### config.mk
export PLATFORM = asap7
export DESIGN_NAME = bridge_sequencer
export DESIGN_NICKNAME = d
export VERILOG_FILES = /design/src/rtl/bridge_pkg.sv /design/src/rtl/bridge_sequencer.sv
export SDC_FILE = /design/constraint.sdc
export NUM_CORES = 1
export LEC_CHECK = 0
export BUFFER_PORTS_ARGS = -buffer_cell BUFx2_ASAP7_75t_R
export CAP_MARGIN = 20
export CORE_AREA = 1.2 1.2 9.7 9.9
export CORNER = BC
export CTS_BUF_LIST = BUFx4_ASAP7_75t_R BUFx8_ASAP7_75t_R BUFx16f_ASAP7_75t_R
export CTS_CLUSTER_SIZE = 30
export DETAILED_ROUTE_END_ITERATION = 7
export DIE_AREA = 0 0 10.9 11.1
export GPL_TIMING_DRIVEN = 0
export PLACE_DENSITY_LB_ADDON = 0.12
export SLEW_MARGIN = 20
export SYNTH_ARGS = -nofsm -noshare
export SYNTH_HDL_FRONTEND = slang
export SYNTH_SLANG_ARGS = --single-unit
### constraint.sdc
# times in ps, capacitances in fF
create_clock -name clk -period 295 [get_ports clk]
set_input_delay 29.5 -clock clk [delete_from_list [all_inputs] [get_ports clk]]
set_output_delay 29.5 -clock clk [all_outputs]
set_load 0.5 [all_outputs]
### src/rtl/bridge_pkg.sv
// Shared types and switch patterns for the H-bridge sequencer and command decoder.
//   mode_t      : requested / applied bridge mode
//   state_t     : sequencer state encoding (ST_*)
//   top_pat/bot_pat : per-mode high-side / low-side gate patterns, bit 0 = switch 1
package bridge_pkg;

    typedef enum logic [2:0] {
        PAUSE     = 3'd0,
        PLUS      = 3'd1,
        MINUS     = 3'd2,
        BALLAST_P = 3'd3,
        BALLAST_N = 3'd4
    } mode_t;

    localparam int unsigned MODE_W  = 3;
    localparam int unsigned TIMER_W = 16;
    localparam int unsigned SW_W    = 4;

    typedef logic [1:0] state_t;
    localparam state_t ST_STEADY = 2'd0;
    localparam state_t ST_DEAD   = 2'd1;
    localparam state_t ST_KILL   = 2'd2;

    // Highest legal mode code; anything above is a request error.
    localparam logic [MODE_W-1:0] MODE_MAX = 3'd4;

    // High-side pattern per mode.
    function automatic logic [SW_W-1:0] top_pat(input mode_t m);
        case (m)
            PLUS:      top_pat = 4'b0001;
            MINUS:     top_pat = 4'b0010;
            BALLAST_P: top_pat = 4'b0100;
            BALLAST_N: top_pat = 4'b1000;
            default:   top_pat = 4'b0000;
        endcase
    endfunction

    // Low-side pattern per mode.
    function automatic logic [SW_W-1:0] bot_pat(input mode_t m);
        case (m)
            PLUS:      bot_pat = 4'b0010;
            MINUS:     bot_pat = 4'b0001;
            BALLAST_P: bot_pat = 4'b1000;
            BALLAST_N: bot_pat = 4'b0100;
            default:   bot_pat = 4'b0000;
        endcase
    endfunction

    // Complete registered state of the sequencer.
    typedef struct packed {
        state_t               st;
        logic [TIMER_W-1:0]   timer;
        mode_t                target;
        mode_t                cur;
        logic [SW_W-1:0]      top;
        logic [SW_W-1:0]      bot;
        logic                 err;
    } seq_state_t;

endpackage

### src/rtl/bridge_sequencer.sv
// H-bridge mode sequencer: inserts DEADTIME all-off cycles before any switch
// turn-on, holds each mode for MIN_ON cycles, and forces all-off on kill.
// Ports:
//   clk, rstn            : clock, asynchronous active-low reset
//   req_valid/req_mode   : mode request, accepted with req_ready
//   req_ready            : request acceptance (decoded from state and kill)
//   req_err              : one-cycle pulse for an accepted illegal mode (5..7)
//   kill                 : fault input, forces all switches off
//   o_top/o_bot [4:1]    : registered high/low-side gate drives
//   cur_mode             : mode currently applied to the outputs
//   busy                 : high while in dead time
module bridge_sequencer
    import bridge_pkg::*;
#(
    parameter int unsigned DEADTIME = 50,
    parameter int unsigned MIN_ON   = 500
) (
    input  logic        clk,
    input  logic        rstn,
    input  logic        req_valid,
    input  logic [2:0]  req_mode,
    output logic        req_ready,
    output logic        req_err,
    input  logic        kill,
    output logic [4:1]  o_top,
    output logic [4:1]  o_bot,
    output logic [2:0]  cur_mode,
    output logic        busy
);

    localparam logic [TIMER_W-1:0] DEAD_LOAD = TIMER_W'(DEADTIME - 1);
    localparam logic [TIMER_W-1:0] ON_LOAD   = TIMER_W'(MIN_ON - 1);

    seq_state_t q;
    seq_state_t d;
    mode_t      rmode;
    logic       accept;

    assign rmode = mode_t'(req_mode);

    // Ready only when the hold time has expired, or from the kill state once kill drops.
    assign req_ready = !kill && (((q.st == ST_STEADY) && (q.timer == '0)) || (q.st == ST_KILL));
    assign accept    = req_valid && req_ready;

    // Next-state logic.
    always_comb begin
        d     = q;
        d.err = 1'b0;
        if ((q.st == ST_STEADY) && (q.timer != '0)) begin
            d.timer = q.timer - TIMER_W'(1);
        end

        if (kill) begin
            d.st     = ST_KILL;
            d.timer  = '0;
            d.cur    = PAUSE;
            d.target = PAUSE;
            d.top    = '0;
            d.bot    = '0;
        end else if (q.st == ST_DEAD) begin
            if (q.timer == '0) begin
                d.st    = ST_STEADY;
                d.cur   = q.target;
                d.top   = top_pat(q.target);
                d.bot   = bot_pat(q.target);
                d.timer = ON_LOAD;
            end else begin
                d.timer = q.timer - TIMER_W'(1);
            end
        end else if (accept) begin
            if (req_mode > MODE_MAX) begin
                d.err = 1'b1;
            end else if (rmode == PAUSE) begin
                d.st    = ST_STEADY;
                d.cur   = PAUSE;
                d.top   = '0;
                d.bot   = '0;
                d.timer = '0;
            end else if (rmode != q.cur) begin
                // From ST_KILL cur is PAUSE, so every non-PAUSE mode takes this path.
                d.st     = ST_DEAD;
                d.target = rmode;
                d.cur    = PAUSE;
                d.top    = '0;
                d.bot    = '0;
                d.timer  = DEAD_LOAD;
            end
        end
    end

    // State register; reset also drops any pending dead-time target.
    always_ff @(posedge clk or negedge rstn) begin
        if (!rstn) begin
            q <= '{st: ST_STEADY, timer: '0, target: PAUSE, cur: PAUSE,
                   top: '0, bot: '0, err: 1'b0};
        end else begin
            q <= d;
        end
    end

    assign o_top    = q.top;
    assign o_bot    = q.bot;
    assign cur_mode = q.cur;
    assign req_err  = q.err;
    assign busy     = (q.st == ST_DEAD);

endmodule
==> results of run 1 <==
## cell usage after synthesis, drive strengths merged
| cell | n | area share [%] |
|---|---|---|
| AOI211 | 8 | 5.0 |
| AND3 | 13 | 4.1 |
| OAI21 | 3 | 1.3 |
| AND5 | 9 | 3.8 |
| NOR2 | 4 | 1.3 |
| AO21 | 17 | 5.7 |
| OR3 | 5 | 1.6 |
| AOI21 | 4 | 1.7 |
| AND4 | 8 | 3.3 |
| AO221 | 1 | 0.53 |
| OR4 | 2 | 0.74 |
| NOR3 | 1 | 0.58 |
| OR2 | 2 | 0.63 |
| OA21 | 5 | 1.8 |
| DFFASRHQN | 29 | 40 |
| NAND2 | 14 | 4.6 |
| AND2 | 11 | 3.5 |
| INV | 28 | 4.4 |
| TIEHI | 1 | 0.16 |
| AO31 | 1 | 0.84 |
| AOI221 | 6 | 4.4 |
| AO32 | 5 | 2.1 |
| BUF | 21 | 6.6 |
| XOR2 | 3 | 1.7 |
## routing by layer
metal | vias to the layer above | global-route usage [%]
M4 | 17 | 1.76
M7 | - | 0
M6 | 0 | 0
M1 | 776 | -
M3 | 86 | 10.0
M2 | 1076 | 13.2
M5 | 0 | 1.48
## power groups by stage
stage          clock network (mW)  registers [mW]  logic, mW
2_1_floorplan                   0           0.212      0.439
3_3_place_gp                    0           0.219      0.488
3_5_place_dp                    0           0.219      0.486
4_1_cts                     0.105           0.216      0.489
5_1_grt                     0.109           0.220      0.516
6_report                    0.103           0.216      0.487
## metrics by stage
| step | worst slack [ps] | utilization [%] |
|---|---|---|
| after detailed placement | 53.3 | 45.4 |
| after global placement | 51.6 | 45.4 |
| after CTS | 31.4 | 46.4 |
| after global routing | 24.0 | 46.4 |
| final | 32.6 | 46.4 |
| after floorplan | 65.9 | - |
## kinds of logic after synthesis
| kind of cell | after synthesis |
|---|---|
| AO/OA/AOI/OAI | 50 |
| XOR/XNOR | 3 |
| buffers and inverters | 49 |
| flip-flops | 29 |
| other | 1 |
| AND/OR/NAND/NOR | 69 |
## flip-flops by register name, indices dropped and copies added, names as in the netlist
| name | flops |
|---|---|
| q | 21 |
| o_bot | 1 |
| cur_mode | 3 |
| o_top | 3 |
| req_err | 1 |
## layout make-up
class | instances | area [µm²] | share of cell area (%)
Multi-Input combinational cell | 122 | 13.6 | 41.7
Clock inverter | 2 | 0.117 | 0.356
Inverter | 28 | 1.22 | 3.74
Buffer | 21 | 1.84 | 5.61
Timing Repair Buffer | 17 | 1.24 | 3.78
Clock buffer | 6 | 0.612 | 1.87
Tie cell | 29 | 1.27 | 3.87
Tap cell | 62 | 1.81 | 5.52
Sequential cell | 29 | 11.0 | 33.6
## worst paths after layout
path	endpoint	slack, ps	from	cells after the start
worst max register to register	o_top[3]	52	q[19]	7
max in group asynchronous	o_top[3]	271	rstn	1
worst min register to register	q[30]	40	q[30]	1
worst max-delay path	req_ready	33	q[19]	6
min in group clk	req_err	4	req_valid	2
worst min-delay path	q[25]	3	rstn	1
==> out/qor.txt, run 1 <==
CP endpoint kind = output pin
Clock power frac = 12.8%
Area growth syn-to-layout = 18.0%
post-synthesis compound-gate area fraction = 23.4%
routed length on M4 = 35 µm
Tmin final = 262 ps
Final ANT Viol Nets = 0
root buffer cell = BUFx4
CTS tree = built
num rows = 31
max cap viols = 0
Peak VDD IR = 5.38 mV
via count = 1955
Synth Instances = 201
M2 WL = 229 µm
final WL = 516 µm
IO buf count = 17
CTS Buf Count = 5
sequential power share = 26.8%
vias in the first global route = 1814
placement-stage cell area = 32.0 µm²
simple-gate share of the synthesized area = 24.0%
XOR/XNOR Fraction of Synth Area = 1.73%
outcome = complete, no violations
Peak Freq = 3.81 GHz
worst skew pair latency = 40 ps
NetSw = 0.371 mW
# diodes = 0
Post-DP HPWL = 386 µm
H-tree levels = 2
gp weighted congestion = 0.526
die area = 121 µm²
Inst Count DP = 308
fin crit share = 89.0%
hold slack = 3.18 ps
total global routing overflow = 0
clock-pin slew on the worst setup and hold paths = 14 ps
M3 routed WL = 237 µm
combinational share of power = 60.4%
Unique masters post-synth = 29
Pint = 0.435 mW
fin cells = 316
CP max FO = 9
Final Max Slew Viols = 0
Final Hold Fails = 0
fin area = 32.7 µm²
Total GRT Usage = 5.44%
commonest non-fill, non-tap cell in the layout = BUFx2
Die H = 11.1 µm
# fillers = 442
DR WL/cell = 1.63 µm
Worst EP arrival = 233 ps
CTS max path bufs = 2
first-pass GRT wire length = 863 µm
clock sinks = 29
Core ar. = 70.5 µm²
DRC = 0
layout net count = 260
Tot Pwr = 0.806 mW
largest net degree at the start of global routing = 30
Leakage = 15.7 nW
total iterations of the first detailed-routing run = 4
top routing layer in use = M5
Post-Syn Area = 27.7 µm²
fraction of layout cells with a size suffix above 1 = 32.3%
DR iter-0 viols = 52
worst clock skew = 2.44 ps
Pwr per Cell Area = 24600 nW/µm²
vias per inst = 6.19
startpoint types = flip-flop
worst hold-check path type = input pin to asynchronous set/reset pin
Worst slew margin = 70.1%
Switching Share = 46.0%
Setup Total Neg Slack = 0 ps
Crit path buffers/inverters = 2
register area share after synthesis = 39.6%
cts repair resizes = 0
RSZ-0062 raised after global routing = no
hold_buf cts = 0
most frequent cells in the layout = 33 x BUFx2, 29 x DFFASRHQNx1, 29 x TIEHIx1, 28 x INVx1
WP data required = 266 ps
DIE WIDTH = 10.9 µm
slowest CP cell = DFFASRHQNx1
Worst Tran Pin Value = 95.7 ps
critical-path cell list = AND4x2, AND4x1, BUFx6f, AO21x1, AND3x1, BUFx2
Max stage delay on crit path = 56 ps
CP Class = flip-flop to output pin
# IOs = 21
Syn. warnings = 1
post-synthesis register bit count = 29
Top delay family on crit path = simple AND/OR/NAND/NOR gates
Syn Area/Cell = 0.138 µm²
# setup viols final = 0
Initial Util = 39.4%
post-CTS setup repair buffer count = 0
main combinational cell family by area after synthesis = simple AND/OR/NAND/NOR gates
adder-cell area share of the yosys netlist = 0%
No activity file was read; power rests on OpenSTA's default activity.
==> run 2, diff against run 1 <==
--- a/config.mk
+++ b/config.mk
@@ -5,14 +5,16 @@
 export SDC_FILE = /design/constraint.sdc
 export NUM_CORES = 1
 export LEC_CHECK = 0
+export ABC_CLOCK_PERIOD_IN_PS = 295
 export BUFFER_PORTS_ARGS = -buffer_cell BUFx2_ASAP7_75t_R
 export CAP_MARGIN = 20
-export CORE_AREA = 1.2 1.2 9.7 9.9
+export CORE_AREA = 1.2 1.2 13.1 7.4
 export CORNER = BC
 export CTS_BUF_LIST = BUFx4_ASAP7_75t_R BUFx8_ASAP7_75t_R BUFx16f_ASAP7_75t_R
 export CTS_CLUSTER_SIZE = 30
 export DETAILED_ROUTE_END_ITERATION = 7
-export DIE_AREA = 0 0 10.9 11.1
+export DIE_AREA = 0 0 14.3 8.6
+export GPL_ROUTABILITY_DRIVEN = 0
 export GPL_TIMING_DRIVEN = 0
 export PLACE_DENSITY_LB_ADDON = 0.12
 export SLEW_MARGIN = 20
==> run 2 against run 1 <==
Effect of this change: sequential power barely moved; fmax is 0.69% lower; non-clock buffer count unchanged; worst setup slack got worse by 1.8 ps; clock power rose by 22%; clock skew is 0.10 ps higher; critical path type unchanged; critical endpoint unchanged; largest cell class unchanged.
==> out/qor.txt, run 2 (synthesis gave the netlist of run 1 again) <==
outcome = complete, no violations
Post-DP HPWL = 442 µm
# fillers = 382
CTS max path bufs = 2
Clock power frac = 15.1%
Total GRT Usage = 5.94%
R2R setup slack = 50 ps
DR WL/cell = 1.93 µm
final WL = 576 µm
vias in the first global route = 1740
max reg flops = 21
Final Hold Fails = 0
Worst slew margin = 68.1%
Tmin final = 264 ps
Worst R2R End = o_top[1]
layout net count = 260
M3 usage = 7.84%
Pwr per Cell Area = 25800 nW/µm²
Leakage = 15.8 nW
worst hold-check path type = input pin to asynchronous set/reset pin
vias per inst = 6.99
critical path depth = 6
Core ar. = 70.2 µm²
H-tree levels = 2
Final Max Slew Viols = 0
Inst Count DP = 290
M2 Use GR = 17.6%
Crit path buffers/inverters = 2
Worst Setup EP = req_ready
# diodes = 0
Largest Register = q
critical-path cell list = AND4x2, AND4x1, BUFx6f, AO21x1, AND3x1, BUFx2
hold slack = 0.0276 ps
Final ANT Viol Nets = 0
die area = 123 µm²
Worst Setup SP = q[19]
slowest CP cell = DFFASRHQNx1
NetSw = 0.378 mW
M2 WL = 309 µm
total iterations of the first detailed-routing run = 3
post-CTS setup repair buffer count = 0
sequential power share = 26.0%
M3 routed WL = 203 µm
total global routing overflow = 0
DRC = 0
Worst EP arrival = 235 ps
largest net degree at the start of global routing = 30
DR iter-0 viols = 25
Die H = 8.60 µm
via count = 2082
first-pass GRT wire length = 918 µm
worst skew pair latency = 41 ps
clock sinks = 29
max cap viols = 0
Switching Share = 45.3%
# IOs = 21
CTS tree = built
Peak VDD IR = 6.37 mV
clock-pin slew on the worst setup and hold paths = 15 ps
Worst Tran Pin Value = 102 ps
DIE WIDTH = 14.3 µm
combinational share of power = 58.9%
Pint = 0.456 mW
Most Crowded Layer GR = M2
# setup viols final = 0
Peak Freq = 3.78 GHz
fraction of layout cells with a size suffix above 1 = 32.3%
fin cells = 298
cts repair resizes = 0
commonest non-fill, non-tap cell in the layout = BUFx2
CP endpoint kind = output pin
R2R cell count = 7
Top delay family on crit path = simple AND/OR/NAND/NOR gates
num rows = 22
CTS Buf Count = 5
WP data required = 266 ps
worst clock skew = 2.54 ps
Setup Total Neg Slack = 0 ps
RSZ-0062 raised after global routing = no
Max stage delay on crit path = 56 ps
hold_buf cts = 0
CP max FO = 9
startpoint types = flip-flop
M4 GRT Util = 2.44%
CP Class = flip-flop to output pin
Tot Pwr = 0.835 mW
worst r2r src = q[19]
Initial Util = 39.5%
IO buf count = 17
fin crit share = 89.6%
Area growth syn-to-layout = 16.8%
root buffer cell = BUFx4
most frequent cells in the layout = 33 x BUFx2, 29 x DFFASRHQNx1, 29 x TIEHIx1, 28 x INVx1
routed length on M4 = 50 µm
run 2: routing by layer:
metal / up-vias / part of all wire (%)
M5: 0 / 2.3
M3: 126 / 35
M1: 776 / -
M7: - / 0
M2: 1160 / 54
M4: 20 / 8.7
M6: 0 / 0
run 2: cell type report:
class | count | area (µm²) | area share (%)
timing repair buffer | 17 | 1.24 | 3.82
buffer | 21 | 1.84 | 5.67
multi-input combinational | 122 | 13.6 | 42.1
inverter | 28 | 1.22 | 3.78
clock inverter | 1 | 0.0583 | 0.180
clock buffer | 7 | 0.860 | 2.65
tap | 44 | 1.28 | 3.96
sequential | 29 | 11.0 | 33.9
tie | 29 | 1.27 | 3.91
run 2: worst min-delay path by stage:
stage                  endpoint  startpoint  cells past startpoint
global placement          q[30]       q[30]                      1
global route           o_top[2]        rstn                      1
detailed placement        q[30]       q[30]                      1
CTS                    o_top[2]        rstn                      1
finish                 o_top[2]        rstn                      1
floorplan           cur_mode[0]        rstn                      0
run 2: worst register-to-register path: cells and delay by family, from the launching register on:
family	cells	stage delay (ps)
AND/OR/NAND/NOR	3	101
buffers and inverters	1	17
flip-flops	1	56
AO/OA/AOI/OAI	3	60
run 2: stage by stage:
step	instance area, µm²	utilization (%)	setup slack, ps
2_1_floorplan	29.0	-	65.9
3_3_place_gp	31.5	44.8	51.1
3_5_place_dp	31.5	44.8	53.3
4_1_cts	32.4	46.1	30.7
5_1_grt	32.4	46.1	23.7
6_report	32.4	46.1	30.8
run 2: power by group through the flow:
stage          sequential, mW  clock (mW)  combinational (mW)
2_1_floorplan           0.212           0               0.439
3_3_place_gp            0.220           0               0.491
3_5_place_dp            0.220           0               0.490
4_1_cts                 0.217       0.128               0.492
5_1_grt                 0.221       0.134               0.519
6_report                0.217       0.126               0.492
==> run 3, diff against run 2 <==
==> constraint.sdc (replaced) <==
# times in ps, capacitances in fF
create_clock -name clk -period 295 [get_ports clk]
set_input_delay 14.75 -clock clk [delete_from_list [all_inputs] [get_ports clk]]
set_output_delay 14.75 -clock clk [all_outputs]
set_load 0.5 [all_outputs]
==> run 3 against run 2 <==
Effect of this change: global-route usage barely moved; total power rose by 0.28%; clock skew barely moved; fmax rose by 6.0%; die area did not move; final area rose by 1.8%; combinational power barely moved; sequential share of layout area fell by 0.60 points; critical endpoint unchanged.
==> out/qor.txt, run 3 (synthesis gave the netlist of run 1 again) <==
fin area = 33.0 µm²
area of the multi-input gates = 13.6 µm²
DR iter-0 viols = 24
Total GRT Usage = 5.97%
largest net degree at the start of global routing = 30
total iterations of the first detailed-routing run = 3
# setup viols final = 0
placement-stage cell area = 31.5 µm²
clock-pin slew on the worst setup and hold paths = 14 ps
worst hold-check path type = input pin to flip-flop
Setup Total Neg Slack = 0 ps
Worst R2R End = o_top[1]
hold slack = 0.841 ps
Final Max Slew Viols = 0
fin cells = 306
Post-DP HPWL = 442 µm
first-pass GRT wire length = 924 µm
# IOs = 21
Pwr per Cell Area = 25400 nW/µm²
# fillers = 384
HP Start = req_valid
worst skew pair latency = 41 ps
cts repair resizes = 0
max reg flops = 21
Area growth syn-to-layout = 18.9%
startpoint types = flip-flop
max cap viols = 0
Peak VDD IR = 6.37 mV
Inst Count DP = 290
die area = 123 µm²
DR WL/cell = 1.89 µm
Worst Tran Pin Value = 97.6 ps
CTS tree = built
Worst EP arrival = 235 ps
Tmin final = 249 ps
worst r2r src = q[19]
outcome = complete, no violations
Final ANT Viol Nets = 0
Peak Freq = 4.01 GHz
Leakage = 16.2 nW
hold depth = 3
CTS Buf Count = 5
post-CTS setup repair buffer count = 0
CP max FO = 9
final WL = 577 µm
fin crit share = 84.5%
# diodes = 0
WHS Endpoint = req_err
commonest non-fill, non-tap cell in the layout = BUFx2
num rows = 22
Initial Util = 39.5%
root buffer cell = BUFx4
R2R setup slack = 50 ps
IO buf count = 17
Worst slew margin = 69.5%
vias per inst = 6.82
Final Hold Fails = 0
Core ar. = 70.2 µm²
WP data required = 280 ps
DRC = 0
total global routing overflow = 0
worst clock skew = 2.55 ps
CP endpoint kind = output pin
vias in the first global route = 1775
hold_buf cts = 8
R2R cell count = 7
DIE WIDTH = 14.3 µm
via count = 2086
H-tree levels = 2
most frequent cells in the layout = 41 x BUFx2, 29 x DFFASRHQNx1, 29 x TIEHIx1, 28 x INVx1
fraction of layout cells with a size suffix above 1 = 34.4%
register area = 11.0 µm²
CTS max path bufs = 2
clock sinks = 29
Largest Register = q
layout net count = 268
RSZ-0062 raised after global routing = no
Die H = 8.60 µm
CP Class = flip-flop to output pin
==> run 3: where the power goes <==
group | total (mW) | internal, mW | switching (mW)
logic | 0.494 | 0.219 | 0.275
registers | 0.218 | 0.167 | 0.0505
clock network | 0.125 | 0.0718 | 0.0537
total | 0.837 | 0.458 | 0.379
==> run 3: metrics by stage <==
| stage | util, % | total power, mW | setup WS, ps |
|---|---|---|---|
| 2_1_floorplan | - | 0.651 | 65.9 |
| 3_3_place_gp | 44.8 | 0.710 | 51.1 |
| 3_5_place_dp | 44.8 | 0.710 | 53.3 |
| 4_1_cts | 47.0 | 0.839 | 45.4 |
| 5_1_grt | 47.0 | 0.876 | 38.6 |
| 6_report | 47.0 | 0.837 | 45.7 |
==> run 3: layer usage <==
metal | share of wire [%] | up-vias | track usage (%) | wire, µm
M7 | 0 | - | 0 | 0
M6 | 0 | 0 | 0 | 0
M5 | 2.4 | 0 | 1.52 | 14
M4 | 8.3 | 20 | 2.41 | 48
M3 | 35 | 121 | 7.84 | 204
M2 | 54 | 1153 | 17.7 | 309
M1 | - | 792 | - | -
==> run 3: worst max-delay path by stage <==
stage	from	end
after floorplan	q[19]	o_top[1]
after global placement	q[19]	o_top[2]
after detailed placement	q[19]	o_top[1]
after CTS	q[19]	req_ready
after global routing	q[19]	req_ready
final	q[19]	req_ready
==> run 3: layout make-up <==
class | instances | share of cell area (%)
buffer | 21 | 5.57
clock buffer | 7 | 2.61
clock inverter | 1 | 0.177
inverter | 28 | 3.71
multi-input combinational | 122 | 41.4
sequential | 29 | 33.3
tap | 44 | 3.89
tie | 29 | 3.84
timing repair buffer | 25 | 5.52
==> run 3: worst max-delay path, stage by stage (launching register included) <==
cell and delay [ps]:
DFFASRHQNx1 56, AND4x2 39, AND4x1 27, BUFx6f 16
AO21x1 16, AND3x1 22, BUFx2 15
